File: config.mk
export PLATFORM = asap7
export DESIGN_NAME = exec_ctrl
export DESIGN_NICKNAME = d
export VERILOG_FILES = /design/src/rtl/exec_ctrl.sv
export SDC_FILE = /design/constraint.sdc
export NUM_CORES = 1
export LEC_CHECK = 0
export ABC_CLOCK_PERIOD_IN_PS = 969
export CORE_MARGIN = 2.5
export CORE_UTILIZATION = 45
export CORNER = TC
export DETAILED_ROUTE_END_ITERATION = 8
export DONT_BUFFER_PORTS = 1
export GPL_TIMING_DRIVEN = 0
export PLACE_DENSITY_LB_ADDON = 0.15
export SLEW_MARGIN = 20
export SYNTH_ARGS = -nofsm -noshare
export SYNTH_HDL_FRONTEND = slang
export SYNTH_SLANG_ARGS = --single-unit
File: constraint.sdc
# times in ps, capacitances in fF
create_clock -name clk -period 969 [get_ports clk]
set_clock_uncertainty 5 [all_clocks]
set_input_delay 0 -clock clk [delete_from_list [all_inputs] [get_ports clk]]
set_output_delay 0 -clock clk [all_outputs]
set_load 0.5 [all_outputs]
File: src/rtl/exec_ctrl.sv
`default_nettype none
// ============================================================================
// Module      : exec_ctrl
// Description : Multi-cycle execute sequencer for the 8-bit datapath. Turns
//               one accepted instruction into a register-file read, an ALU
//               evaluation and a register-file write-back.
// Revision    : 1.0 - initial release
// ============================================================================
module exec_ctrl #(
  parameter int IW = 20
) (
  input  logic          clk,
  input  logic          reset,
  input  logic [IW-1:0] instr,
  input  logic          instr_valid,
  output logic          instr_ready,
  output logic [4:0]    rf_ra,
  output logic [4:0]    rf_rb,
  output logic          rf_we,
  output logic [7:0]    rf_wd,
  input  logic [7:0]    rf_outA,
  input  logic [7:0]    rf_outB,
  output logic          done,
  output logic [7:0]    result_out,
  output logic          flag_z,
  output logic          flag_c
);

  typedef enum logic [1:0] {
    S_IDLE = 2'd0,
    S_READ = 2'd1,
    S_EXEC = 2'd2,
    S_WB   = 2'd3
  } state_t;

  localparam logic [2:0] OP_ADD = 3'b000;
  localparam logic [2:0] OP_SUB = 3'b001;
  localparam logic [2:0] OP_AND = 3'b010;
  localparam logic [2:0] OP_OR  = 3'b011;
  localparam logic [2:0] OP_XOR = 3'b100;
  localparam logic [2:0] OP_SHL = 3'b101;
  localparam logic [2:0] OP_LDI = 3'b110;
  localparam logic [2:0] OP_NOP = 3'b111;

  state_t      state;
  state_t      state_nxt;

  // Only instr[19:2] carries information; bits [1:0] are never decoded.
  logic [17:0] instr_q;
  logic [7:0]  res_q;
  logic [4:0]  ra_hold;
  logic [4:0]  rb_hold;
  logic [7:0]  wd_hold;
  logic        accept;

  logic [2:0]  in_op;
  logic [2:0]  op_q;
  logic [4:0]  rd_q;
  logic [4:0]  rs1_q;
  logic [4:0]  rs2_q;
  logic [7:0]  imm_q;

  logic [7:0]  alu_res;
  logic        alu_c;
  logic [8:0]  sum9;
  logic        unused_bits;

  assign unused_bits = ^instr[1:0];

  assign in_op  = instr[19:17];
  assign op_q   = instr_q[17:15];
  assign rd_q   = instr_q[14:10];
  assign rs1_q  = instr_q[9:5];
  assign rs2_q  = instr_q[4:0];
  assign imm_q  = instr_q[9:2];
  assign accept = instr_valid && (state == S_IDLE);
  assign sum9   = {1'b0, rf_outA} + {1'b0, rf_outB};

  // State register.
  always_ff @(posedge clk or posedge reset) begin
    if (reset) state <= S_IDLE;
    else       state <= state_nxt;
  end

  // Next-state and register-file/handshake decode from the registered state.
  always_comb begin
    state_nxt   = state;
    instr_ready = 1'b0;
    done        = 1'b0;
    rf_we       = 1'b0;
    rf_ra       = ra_hold;
    rf_rb       = rb_hold;
    rf_wd       = wd_hold;
    case (state)
      S_IDLE: begin
        instr_ready = 1'b1;
        if (instr_valid) begin
          state_nxt = ((in_op == OP_LDI) || (in_op == OP_NOP)) ? S_WB : S_READ;
        end
      end
      S_READ: begin
        rf_ra     = rs1_q;
        rf_rb     = rs2_q;
        state_nxt = S_EXEC;
      end
      S_EXEC: begin
        state_nxt = S_WB;
      end
      S_WB: begin
        rf_ra     = rd_q;
        rf_wd     = res_q;
        done      = 1'b1;
        rf_we     = (op_q != OP_NOP);
        state_nxt = S_IDLE;
      end
      default: state_nxt = S_IDLE;
    endcase
  end

  // ALU on the register file's registered read data.
  always_comb begin
    alu_res = 8'h00;
    alu_c   = 1'b0;
    case (op_q)
      OP_ADD: {alu_c, alu_res} = sum9;
      OP_SUB: begin
        alu_res = rf_outA - rf_outB;
        alu_c   = (rf_outA < rf_outB);
      end
      OP_AND: alu_res = rf_outA & rf_outB;
      OP_OR:  alu_res = rf_outA | rf_outB;
      OP_XOR: alu_res = rf_outA ^ rf_outB;
      OP_SHL: alu_res = rf_outA << rf_outB[2:0];
      default: begin
        alu_res = 8'h00;
        alu_c   = 1'b0;
      end
    endcase
  end

  // Instruction latch, result/flag registers and address/data hold registers.
  always_ff @(posedge clk or posedge reset) begin
    if (reset) begin
      instr_q    <= '0;
      res_q      <= 8'h00;
      result_out <= 8'h00;
      flag_z     <= 1'b0;
      flag_c     <= 1'b0;
      ra_hold    <= 5'd0;
      rb_hold    <= 5'd0;
      wd_hold    <= 8'h00;
    end else begin
      ra_hold <= rf_ra;
      rb_hold <= rf_rb;
      wd_hold <= rf_wd;
      if (accept) begin
        instr_q <= instr[19:2];
        // LDI skips EXEC, so its immediate becomes the result at accept.
        if (in_op == OP_LDI) res_q <= instr[11:4];
      end
      // Only ALU-class opcodes ever reach EXEC, so flags update here alone.
      if (state == S_EXEC) begin
        res_q  <= alu_res;
        flag_z <= (alu_res == 8'h00);
        flag_c <= alu_c;
      end
      if ((state == S_WB) && (op_q != OP_NOP)) result_out <= res_q;
    end
  end

  // imm_q is the LDI view of the latched word; it aliases rs1/rs2 bits.
  logic unused_imm;
  assign unused_imm = ^imm_q;

endmodule
`default_nettype wire
After elaboration in Yosys (flattened, before gate mapping)
Cells that the tools add are included.
W data, S select, Z words.
- register bits after elaboration: 56
- output and inout port bits: 31
- word-level logic and storage cells: 51
- $add $sub $neg: 2
- $lt $le $gt $ge: 1
- equality and inequality tests: 12
- shift-type cells: 1
- muxes and demuxes: 14
- bitwise gates (word level): 3
- reductions and logical operators: 9
- operators by type and width (cell ; number):
    $pmux W8 S6 ; 1
    $mux W8 ; 4
    $eq A3 B3 Y1 const B ; 4
    $pmux W5 S2 ; 1
    $add A8 B8 Y9 ; 1
    $and A8 B8 Y8 ; 1
    $logic_not A8 Y1 ; 1
    $lt A8 B8 Y1 ; 1
    $or A8 B8 Y8 ; 1
    $pmux W2 S4 ; 1
    $shl A8 B3 Y8 ; 1
    $sub A8 B8 Y8 ; 1
    $xor A8 B8 Y8 ; 1
    $eq A3 B2 Y1 const B ; 2
    $mux W5 ; 1
    $eq A2 B2 Y1 const B ; 2
    $mux W2 ; 2
    $reduce_bool A2 Y1 ; 2
    $eq A3 B1 Y1 const B ; 1
    $logic_not A3 Y1 ; 1
    $mux W1 ; 3
    $ne A3 B3 Y1 const B ; 1
    $eq A2 B1 Y1 const B ; 1
    $logic_and A1 B1 Y1 ; 2
    5 further kinds ; 5

Logic depth before layout (Yosys ltp)
Gate-level depths: netlist (run 1).
- word-level depth: 5
- mapped depth: 12
- gate-level depth less buffers: 12

Least setup slack after synthesis (run 1)
No wires, ideal clock.
- path type: input port to flip-flop
- from: input rf_outB[0]
- to: register flag_z
- library setup time: 21.5 ps
- data arrival time: 306.1 ps
- setup slack: 636.3 ps
- stages on the path: 12
- cell sequence: NAND2x1 > INVx1 > FAx1 > INVx1 > FAx1 > INVx1 > MAJx2 > OAI21x1 > OA222x2 > OA211x2 > AND5x1 > AO32x2
- word-level cells in the longest chain between the ends: 3
- elaborated cells between the ends (all ways): 8
- ends and longest elaborated chain (what ; RTL line ; text):
    start, declared ; 22 ; input logic [7:0] rf_outB,
    $sub A8 B8 Y8 (tied with other cells) ; 127 ; alu_res = rf_outA - rf_outB;
    $pmux W8 S6 (*) ; 124 ; case (op_q)
    $logic_not A8 Y1 (*) ; 164 ; flag_z <= (alu_res == 8'h00);
    end signal, assigned ; 164 ;
    end, declared ; 25 ; output logic flag_z,
Mark *: on every way between the ends. The rest lies on a longest branch, timed or not.
A chain may end at the register's enable or synchronous reset.

Final worst setup path (run 1)
- from: register instr_q[15]
- to: register flag_z
- word-level cells in the longest chain between the ends: 3
- elaborated cells between the ends (all ways): 8
- ends and longest elaborated chain (what ; RTL line ; text):
    start, declared ; 49 ; logic [17:0] instr_q;
    start signal, assigned ; 157 ; instr_q <= instr[19:2];
    $eq A3 B3 Y1 (tied with other cells) ; 124 ;
    $pmux W8 S6 (*) ; 124 ;
    $logic_not A8 Y1 (*) ; 164 ;
Marked as above.

==> impl_results.md, run 1 <==
- Fin nets: 628
- Routed WL per cell: 2.09 um
- CTS max path bufs: 2
- Synth cell types: 41
- Post-CTS Setup Inserts: 0
- Routed Antenna Nets: 0
- Global route total overflow: 0
- Pin count of the biggest net entering global routing: 25
- Actual slew at the worst max-slew pin: 94.4 ps
- CP arrival: 376 ps
- Vias: 4615
- Rows: 41
- Ys Warns: 1
- Vias per cell: 6.90
- Status: finished, final reports clean
- Mapped cell area: 57.7 um2
- Main synth FF type: DFFASRHQNx1
- Root buffer cell: BUFx4
- Initial core utilization: 46.2%
- Num ports: 70
- Most common cell after layout, fill and taps aside: BUFx2
- CTS Buf Count: 5
- Tot GR Track Use: 6.22%
- Later-pin clock latency in the skew report: 61 ps
- Setup Crit Path Kind: flop to flop
- DP HPWL: 1080 um
- Relative slew slack: 70.5%
- Cell Area, Placed: 63.0 um2
- H-tree depth: 2
- Crit share post-route: 34.7%
- Peak supply drop: 3.08 mV
- Pleak: 0.0492 uW
- Setup total negative slack: 0 ps
- Share of cells above drive strength 1: 46.2%
- Routability congestion estimate from global placement: 0.545
- Fin crit period: 337 ps
- Type of origin of the critical path: flop
- Drt total wl: 1400 um
- Ys async rst share: 100%
- Final hold violations: 0
- Area Growth Syn to Fin: 23.4%
- Mean Syn Cell Area: 0.136 um2
- Antenna diodes: 0
- RSZ-0062 raised after global routing: no
- CP max FO: 10
- Max-cap violations: 0
- IO buf count: 0
- Finished Core Util: 57.0%
- CTS sink cnt: 56
- Detailed router's first-iteration violation count: 138
- Total core area: 125 um2
- Full die area: 266 um2
- Worst path required time: 1008 ps
- Crit end category: flop
- HP Class: input port to flop
- Pins Over Slew Limit: 0
- Pwr Density: 5900 mW/mm2
- Fmax: 2970 MHz
- Die H: 16.3 um
- Finished Cell Area: 71.2 um2
- Final setup viols: 0
- Residual DRC: 0
- TritonRoute pass-1 iters: 4
- Sequential area share after synthesis: 36.8%
- Vias in the first global route: 4102
- First-pass GRT wire length: 2170 um
- Synth Instances: 425
- Commonest cells after routing, fill and taps aside: BUFx2, DFFASRHQNx1, TIEHIx1
- CTS tree: built
- #FFs+latches synth: 56
- Die width: 16.3 um
- Clk slew on worst S/H paths: 33 ps
## final cells by class
type | instances | area [um2]
fill | 682 | 53.7
clock inverter | 2 | 0.408
sequential | 56 | 21.2
inverter | 54 | 2.43
buffer | 28 | 2.45
multi-input combinational | 286 | 31.6
clock buffer | 6 | 0.714
tap | 82 | 2.39
tie | 56 | 2.45
timing repair buffer | 99 | 7.60
## kinds of logic (layout without fill, tap and decap cells)
| group | Yosys count | count (layout) | synth area share (%) |
|---|---|---|---|
| XOR/XNOR | 16 | 16 | 4.47 |
| flip-flops | 56 | 56 | 36.8 |
| buffers and inverters | 82 | 189 | 8.44 |
| AND/OR/NAND/NOR | 111 | 111 | 17.2 |
| AO/OA/AOI/OAI | 143 | 143 | 29.1 |
| adder cells (fa/ha/maj) | 16 | 16 | 4.02 |
| other | 1 | 56 | 0.0758 |
## flip-flops by register name, indices dropped and copies added, names as in the netlist, 2 cells and up
| register | flops |
|---|---|
| instr_q | 18 |
| res_q | 8 |
| result_out | 8 |
| wd_hold | 8 |
| ra_hold | 5 |
| rb_hold | 5 |
| state | 2 |
## cells in the mapped netlist (all sizes together) (3+ instances only)
cell / count / area [um2]
NOR2: 5 / 0.437
AOI21: 17 / 1.98
XNOR2: 9 / 1.46
OR4: 3 / 0.306
BUF: 28 / 2.45
OR3: 14 / 1.22
AND3: 12 / 1.05
AO31: 3 / 0.700
XOR2: 7 / 1.12
MAJ: 13 / 1.71
AND2: 19 / 1.66
DFFASRHQN: 56 / 21.2
AO221: 6 / 0.875
FA: 3 / 0.612
AO21: 28 / 2.45
OAI21: 4 / 0.467
AOI22: 3 / 0.437
NAND2: 46 / 4.02
AOI221: 3 / 0.612
OR2: 8 / 0.700
OA211: 25 / 2.92
INV: 54 / 2.42
OA21: 41 / 4.18
## routing by layer
metal  global-route usage [%]  vias up  wire length (um)
M1                          -     1720                 -
M2                       13.7     2576               517
M3                       12.5      274               673
M4                       2.33       45               158
M5                       1.79        0                52
M6                          0        0                 0
M7                          0        -                 0
## worst max-delay path: stages (launching register included)
cell and delay, ps:
DFFASRHQNx1 60, BUFx3 29, INVx1 14, BUFx3 28, OA211x2 34, OA21x2 18, OR4x1 45, NOR3x1 14
AND5x1 42, AO32x2 28
## what timing repair did
action,in CTS,in global routing
hold buffers,92,5
hold endpoints to repair,70,5
resized for setup,0,0
endpoints found under the setup margin,0,0
## final timing paths
kind / startpoint / to / slack (ps) / cells after the start
max: instr_q[15]$_DFFE_PP0P_ / flag_z$_DFFE_PP0P_ / 632 / 9
min: instr[2] / instr_q[0]$_DFFE_PP0P_ / 3 / 5
max reg2reg: instr_q[15]$_DFFE_PP0P_ / flag_z$_DFFE_PP0P_ / 632 / 9
min reg2reg: rb_hold[1]$_DFF_PP0_ / rb_hold[1]$_DFF_PP0_ / 51 / 1
max in group asynchronous: reset / flag_c$_DFFE_PP0P_ / 843 / 8
min in group asynchronous: reset / rb_hold[4]$_DFF_PP0_ / 12 / 6
## power breakdown
part	internal [uW]	total [uW]	switching [uW]	leakage, uW
Clock	15.1	38.3	23.2	0.00115
Combinational	125	241	116	0.0377
Sequential	122	141	18.9	0.0104
## through the flow
| stage | total power (uW) | setup slack (ps) | hold WS [ps] | cells |
|---|---|---|---|---|
| floorplan | 331 | 636 | 5.67 | 480 |
| global placement | 358 | 609 | 5.85 | 562 |
| detailed placement | 360 | 605 | -0.618 | 564 |
| CTS | 423 | 632 | 0.333 | 664 |
| global route | 440 | 620 | 0.0891 | 669 |
| finish | 420 | 632 | 3.30 | 669 |
Power figures use the tool's default switching activity.
==> run 2: changes to the inputs <==
--- a/config.mk
+++ b/config.mk
@@ -5,7 +5,8 @@
 export SDC_FILE = /design/constraint.sdc
 export NUM_CORES = 1
 export LEC_CHECK = 0
-export ABC_CLOCK_PERIOD_IN_PS = 969
+export ABC_AREA = 1
+export ABC_CLOCK_PERIOD_IN_PS = 305
 export CORE_MARGIN = 2.5
 export CORE_UTILIZATION = 45
 export CORNER = TC
==> constraint.sdc (replaced) <==
# times in ps, capacitances in fF
create_clock -name clk -period 305 [get_ports clk]
set_clock_uncertainty 5 [all_clocks]
set_input_delay 0 -clock clk [delete_from_list [all_inputs] [get_ports clk]]
set_output_delay 0 -clock clk [all_outputs]
set_load 0.5 [all_outputs]
==> impl_results.md, run 2 <==
- Status: finished, final reports clean
- CTS max path bufs: 2
- Pleak: 0.0537 uW
- Most flops, register: instr_q
- Mean Syn Cell Area: 0.127 um2
- Area Growth Syn to Fin: 23.4%
- Fin nets: 715
- Power share of the clock group: 9.2%
- Most frequent cell after synthesis: NOR2x1
- Worst setup startpoint: instr_q[16]$_DFFE_PP0P_
- WHS: 2.63 ps
- Main synth FF type: DFFASRHQNx1
- Internal power: 809 uW
- Flop pwr share: 28.7%
- Vias in the first global route: 4445
- Worst R2R Path Depth: 10
- CTS sink cnt: 56
- Type of origin of the critical path: flop
- Synth cell types: 41
- Peak supply drop: 7.74 mV
- Switching Fraction: 42.7%
- Crit end category: flop
- Die H: 16.9 um
- Largest cells by area after synthesis: DFFASRHQNx1, NOR2x1, AO21x1
- Routed WL per cell: 1.95 um
- Largest area contributor in the netlist: DFFASRHQNx1
- Routability congestion estimate from global placement: 0.536
- Vias: 4786
- Die width: 16.9 um
- Ys async rst share: 100%
- Ys Warns: 1
- Share of cells above drive strength 1: 32.0%
- Num ports: 70
- Initial core utilization: 46.3%
- Sw power: 603 uW
- Full die area: 285 um2
- Global route total overflow: 0
- Most common cell after layout, fill and taps aside: BUFx2
- Root buffer cell: BUFx4
- Synth Instances: 499
- Placed cells: 642
- Actual slew at the worst max-slew pin: 78.0 ps
- Final setup viols: 0
- HP Class: input port to flop
- DP HPWL: 1170 um
- Vias per cell: 6.30
- Worst path required time: 343 ps
- Hold wc startpoint: rf_outB[5]
- Fin crit period: 303 ps
- Rows: 43
- Residual DRC: 0
- Mapped cell area: 63.5 um2
- Pwr Density: 18000 mW/mm2
- IO buf count: 0
- Crit share post-route: 99.3%
- Total core area: 137 um2
- CTS tree: built
- Reg-to-Reg Start: instr_q[16]$_DFFE_PP0P_
- Max FFs per register: 18
- Commonest cells after routing, fill and taps aside: BUFx2, NOR2x1, INVx1
- Relative slew slack: 75.6%
- Clk slew on worst S/H paths: 31 ps
- CTS Buf Count: 5
- CP arrival: 341 ps
- Synth top area share: 33.4%
- CP max FO: 9
- Drt total wl: 1480 um
- Routed Antenna Nets: 0
- Antenna diodes: 0
- #FFs+latches synth: 56
- Fmax: 3300 MHz
- Hold Path Cell Cnt: 7
- Max-cap violations: 0
- TritonRoute pass-1 iters: 3
- Setup Crit Path Kind: flop to flop
- Cell Area, Placed: 69.1 um2
- Fin cells: 760
- Detailed router's first-iteration violation count: 129
- Sequential area share after synthesis: 33.4%
- Later-pin clock latency in the skew report: 59 ps
- Final hold violations: 0
- First-pass GRT wire length: 2300 um
- Synth cell count leaders: NOR2x1, INVx1, AO21x1, DFFASRHQNx1, NAND2x1
- Pin count of the biggest net entering global routing: 25
- RSZ-0062 raised after global routing: yes
- H-tree depth: 2
- Combinational power share: 62.2%
- Tot GR Track Use: 6.22%
- Pins Over Slew Limit: 0
- Finished Cell Area: 78.4 um2
run 2: cell count changes after synthesis, moves of 13 or more:
cell | previous run | this run
MAJx2 | 13 | 0
AO21x1 | 28 | 58
OAI21x1 | 4 | 29
OA211x2 | 25 | 1
INVx1 | 52 | 68
NOR2x1 | 5 | 74
OA21x2 | 41 | 6
run 2: metal layers:
| metal | GRT usage [%] | wire length [um] | up-vias |
|---|---|---|---|
| M7 | 0 | 0 | - |
| M3 | 13.6 | 758 | 281 |
| M4 | 2.12 | 155 | 42 |
| M1 | - | - | 1865 |
| M2 | 12.5 | 504 | 2598 |
| M6 | 0 | 0 | 0 |
| M5 | 1.77 | 60 | 0 |
run 2: kinds of logic (layout without fill, tap and decap cells):
group,after synthesis,count (layout),synth area share (%)
AOI/OAI and AO/OA,133,133,22.5
xor gates and xnor gates,8,8,2.07
adders and majority gates,3,3,0.964
buffers and inverters,108,228,10.7
DFF,56,56,33.4
other,1,56,0.0689
and+or+nand+nor,190,190,30.3
run 2: repair_timing:
action                     CTS  global route
gates resized for setup      2             2
setup endpoints to repair    3             3
pin swaps                    4             2
setup buffers                3             5
hold endpoints to repair    86             0
hold buffers               102             0
run 2: worst paths after layout:
kind                                      endpoint  slack [ps]
hold / removal                res_q[5]$_DFFE_PP0P_           3
setup reg to reg                flag_z$_DFFE_PP0P_           2
setup / recovery                flag_z$_DFFE_PP0P_           2
max in group asynchronous  instr_q[13]$_DFFE_PP0P_         220
hold reg to reg               rb_hold[2]$_DFF_PP0_          52
min in group asynchronous     ra_hold[3]$_DFF_PP0_           6
run 2: layout make-up:
cell class	count	area, um2
sequential	56	21.2
buffer	24	2.58
tap	86	2.51
multi-input combinational	334	35.4
timing repair buffer	112	8.95
tie	56	2.45
clock inverter	1	0.102
inverter	84	4.20
fill	735	58.9
clock buffer	7	0.919
run 2: worst max-delay path, stage by stage, from the launching register on:
cell and delay, ps:
DFFASRHQNx1 67, BUFx12 35, AND3x4 35, NAND2x2 23, BUFx6f 25, AOI21x1 10
NOR3x1 18, OAI21x1 14, NOR2x1 21, NAND3x1 15, OAI21x1 12
run 2: power by group through the flow:
stage,sequential [uW],combinational [uW],clock [uW]
finish,405,878,129
CTS,405,867,130
floorplan,407,672,0
detailed placement,413,767,0
global placement,413,758,0
global route,410,927,136
run 2: per-stage QoR:
stage | TNS [ps] | setup slack [ps] | util (%) | total power, uW
after floorplan | 0 | 13.5 | - | 1080
after CTS | 0 | 0.0439 | 56.7 | 1400
after detailed placement | -20.7 | -10.8 | 50.3 | 1180
final | 0 | 2.11 | 57.1 | 1410
after global routing | -13.0 | -7.23 | 57.1 | 1470
after global placement | -15.7 | -8.10 | 49.8 | 1170
==> run 3: changes to the inputs <==
--- a/config.mk
+++ b/config.mk
@@ -7,9 +7,10 @@
 export LEC_CHECK = 0
 export ABC_AREA = 1
 export ABC_CLOCK_PERIOD_IN_PS = 305
-export CORE_MARGIN = 2.5
+export CORE_MARGIN = 0.5
 export CORE_UTILIZATION = 45
 export CORNER = TC
+export CTS_BUF_LIST = BUFx2_ASAP7_75t_R
 export DETAILED_ROUTE_END_ITERATION = 8
 export DONT_BUFFER_PORTS = 1
 export GPL_TIMING_DRIVEN = 0
==> impl_results.md, run 3 (same netlist as run 2, synthesis figures left out) <==
- Num ports: 70
- Max-cap violations: 0
- Actual slew at the worst max-slew pin: 76.0 ps
- Max FFs per register: 18
- Antenna diodes: 0
- Setup Crit Path Kind: flop to flop
- Total core area: 137 um2
- Failing checks: setup timing
- Vias in the first global route: 4523
- Routed WL per cell: 1.74 um
- Post-route setup slack: -0.655 ps
- CTS max path bufs: 2
- CTS Buf Count: 5
- DP HPWL: 1020 um
- Fillers: 731
- Die width: 12.9 um
- Pre-CTS WS: -13.9 ps
- Area Growth Syn to Fin: 25.3%
- Final hold violations: 0
- Most common cell after layout, fill and taps aside: BUFx2
- Root buffer cell: BUFx2
- Fin crit period: 306 ps
- Peak supply drop: 8.12 mV
- Full die area: 166 um2
- Fin nets: 737
- IO buf count: 0
- Vias per cell: 6.18
- Detailed router's first-iteration violation count: 73
- Global route total overflow: 0
- CTS tree: built
- Crit end category: flop
- HP Class: input port to flop
- WHS: 1.76 ps
- Later-pin clock latency in the skew report: 61 ps
- Crit share post-route: 100%
- Drt total wl: 1360 um
- Pins Over Slew Limit: 0
- Vias: 4834
- Pwr Density: 17500 mW/mm2
- Most flops, register: instr_q
- First-pass GRT wire length: 2190 um
- Die H: 12.9 um
- Rows: 43
- TritonRoute pass-1 iters: 4
- Tot GR Track Use: 10.3%
- Routed Antenna Nets: 0
- Worst path required time: 343 ps
- Pleak: 0.0546 uW
- Share of cells above drive strength 1: 34.2%
- RSZ-0062 raised after global routing: yes
- Fmax: 3270 MHz
- Pin count of the biggest net entering global routing: 27
- Clk slew on worst S/H paths: 49 ps
- Residual DRC: 0
- CP arrival: 343 ps
- Relative slew slack: 76.3%
- Commonest cells after routing, fill and taps aside: BUFx2, NOR2x1, INVx1
- CTS sink cnt: 56
- Final setup viols: 1
- Status: finished with violations
- Routability congestion estimate from global placement: 0.569
- CP max FO: 9
- Setup total negative slack: -0.655 ps
- Initial core utilization: 46.3%
- Type of origin of the critical path: flop
- H-tree depth: 2
## run 3: routing by layer
layer	vias up	part of all wire [%]	GRT usage (%)	wire length, um
M1	1908	-	-	-
M2	2640	37	23.3	507
M3	250	53	22.6	720
M4	36	7.1	1.66	97
M5	0	2.4	1.76	32
M6	0	0	0	0
M7	-	0	0	0
## run 3: where the power goes
group          internal, uW  switching, uW  total, uW
Clock                  24.0           70.5       94.6
Sequential              353           50.6        404
Combinational           410            485        895
Total                   787            606       1390
## run 3: worst paths after layout
kind                                    startpoint                      to  slack (ps)  cells after the start
max                        instr_q[16]$_DFFE_PP0P_      flag_z$_DFFE_PP0P_        -0.7                     10
min                                     rf_outA[5]    res_q[5]$_DFFE_PP0P_           2                      8
max reg2reg                instr_q[16]$_DFFE_PP0P_      flag_z$_DFFE_PP0P_        -0.7                     10
max in group asynchronous                    reset    res_q[6]$_DFFE_PP0P_         245                      7
min reg2reg                 instr_q[2]$_DFFE_PP0P_    rb_hold[2]$_DFF_PP0_          48                      1
min in group asynchronous                    reset  instr_q[6]$_DFFE_PP0P_          16                      7
## run 3: cell type report
cell class                 instances  area [um2]  area share (%)
buffer                            24        2.62            3.30
multi-input combinational        334        35.4            44.6
clock buffer                       6       0.437           0.550
sequential                        56        21.2            26.7
clock inverter                     2       0.190           0.238
tie                               56        2.45            3.08
inverter                          84        4.18            5.26
tap                               86        2.51            3.15
timing repair buffer             134        10.5            13.2
## run 3: critical path, stage by stage, from the launching register on
cell	delay, ps
DFFASRHQNx1	77
BUFx12f	29
AND3x4	33
NAND2x2	22
BUFx3	27
AOI21x1	11
NOR3x1	18
OAI21x1	14
NOR2x1	21
NAND3x1	15
OAI21x1	12
## run 3: timing repair
item,4_1_cts,5_1_grt
setup endpoints to repair,3,5
hold buffers,121,0
pin swaps,4,3
gates resized for setup,1,2
setup buffers,4,7
endpoints found under the hold margin,86,0
## run 3: metrics by stage
step | util, % | std cells | power, uW | area, um2
floorplan | - | 554 | 1080 | 65.9
global placement | 49.8 | 640 | 1160 | 68.4
detailed placement | 50.3 | 642 | 1170 | 69.0
CTS | 57.4 | 775 | 1370 | 78.8
global route | 57.9 | 782 | 1450 | 79.5
finish | 57.9 | 782 | 1390 | 79.5
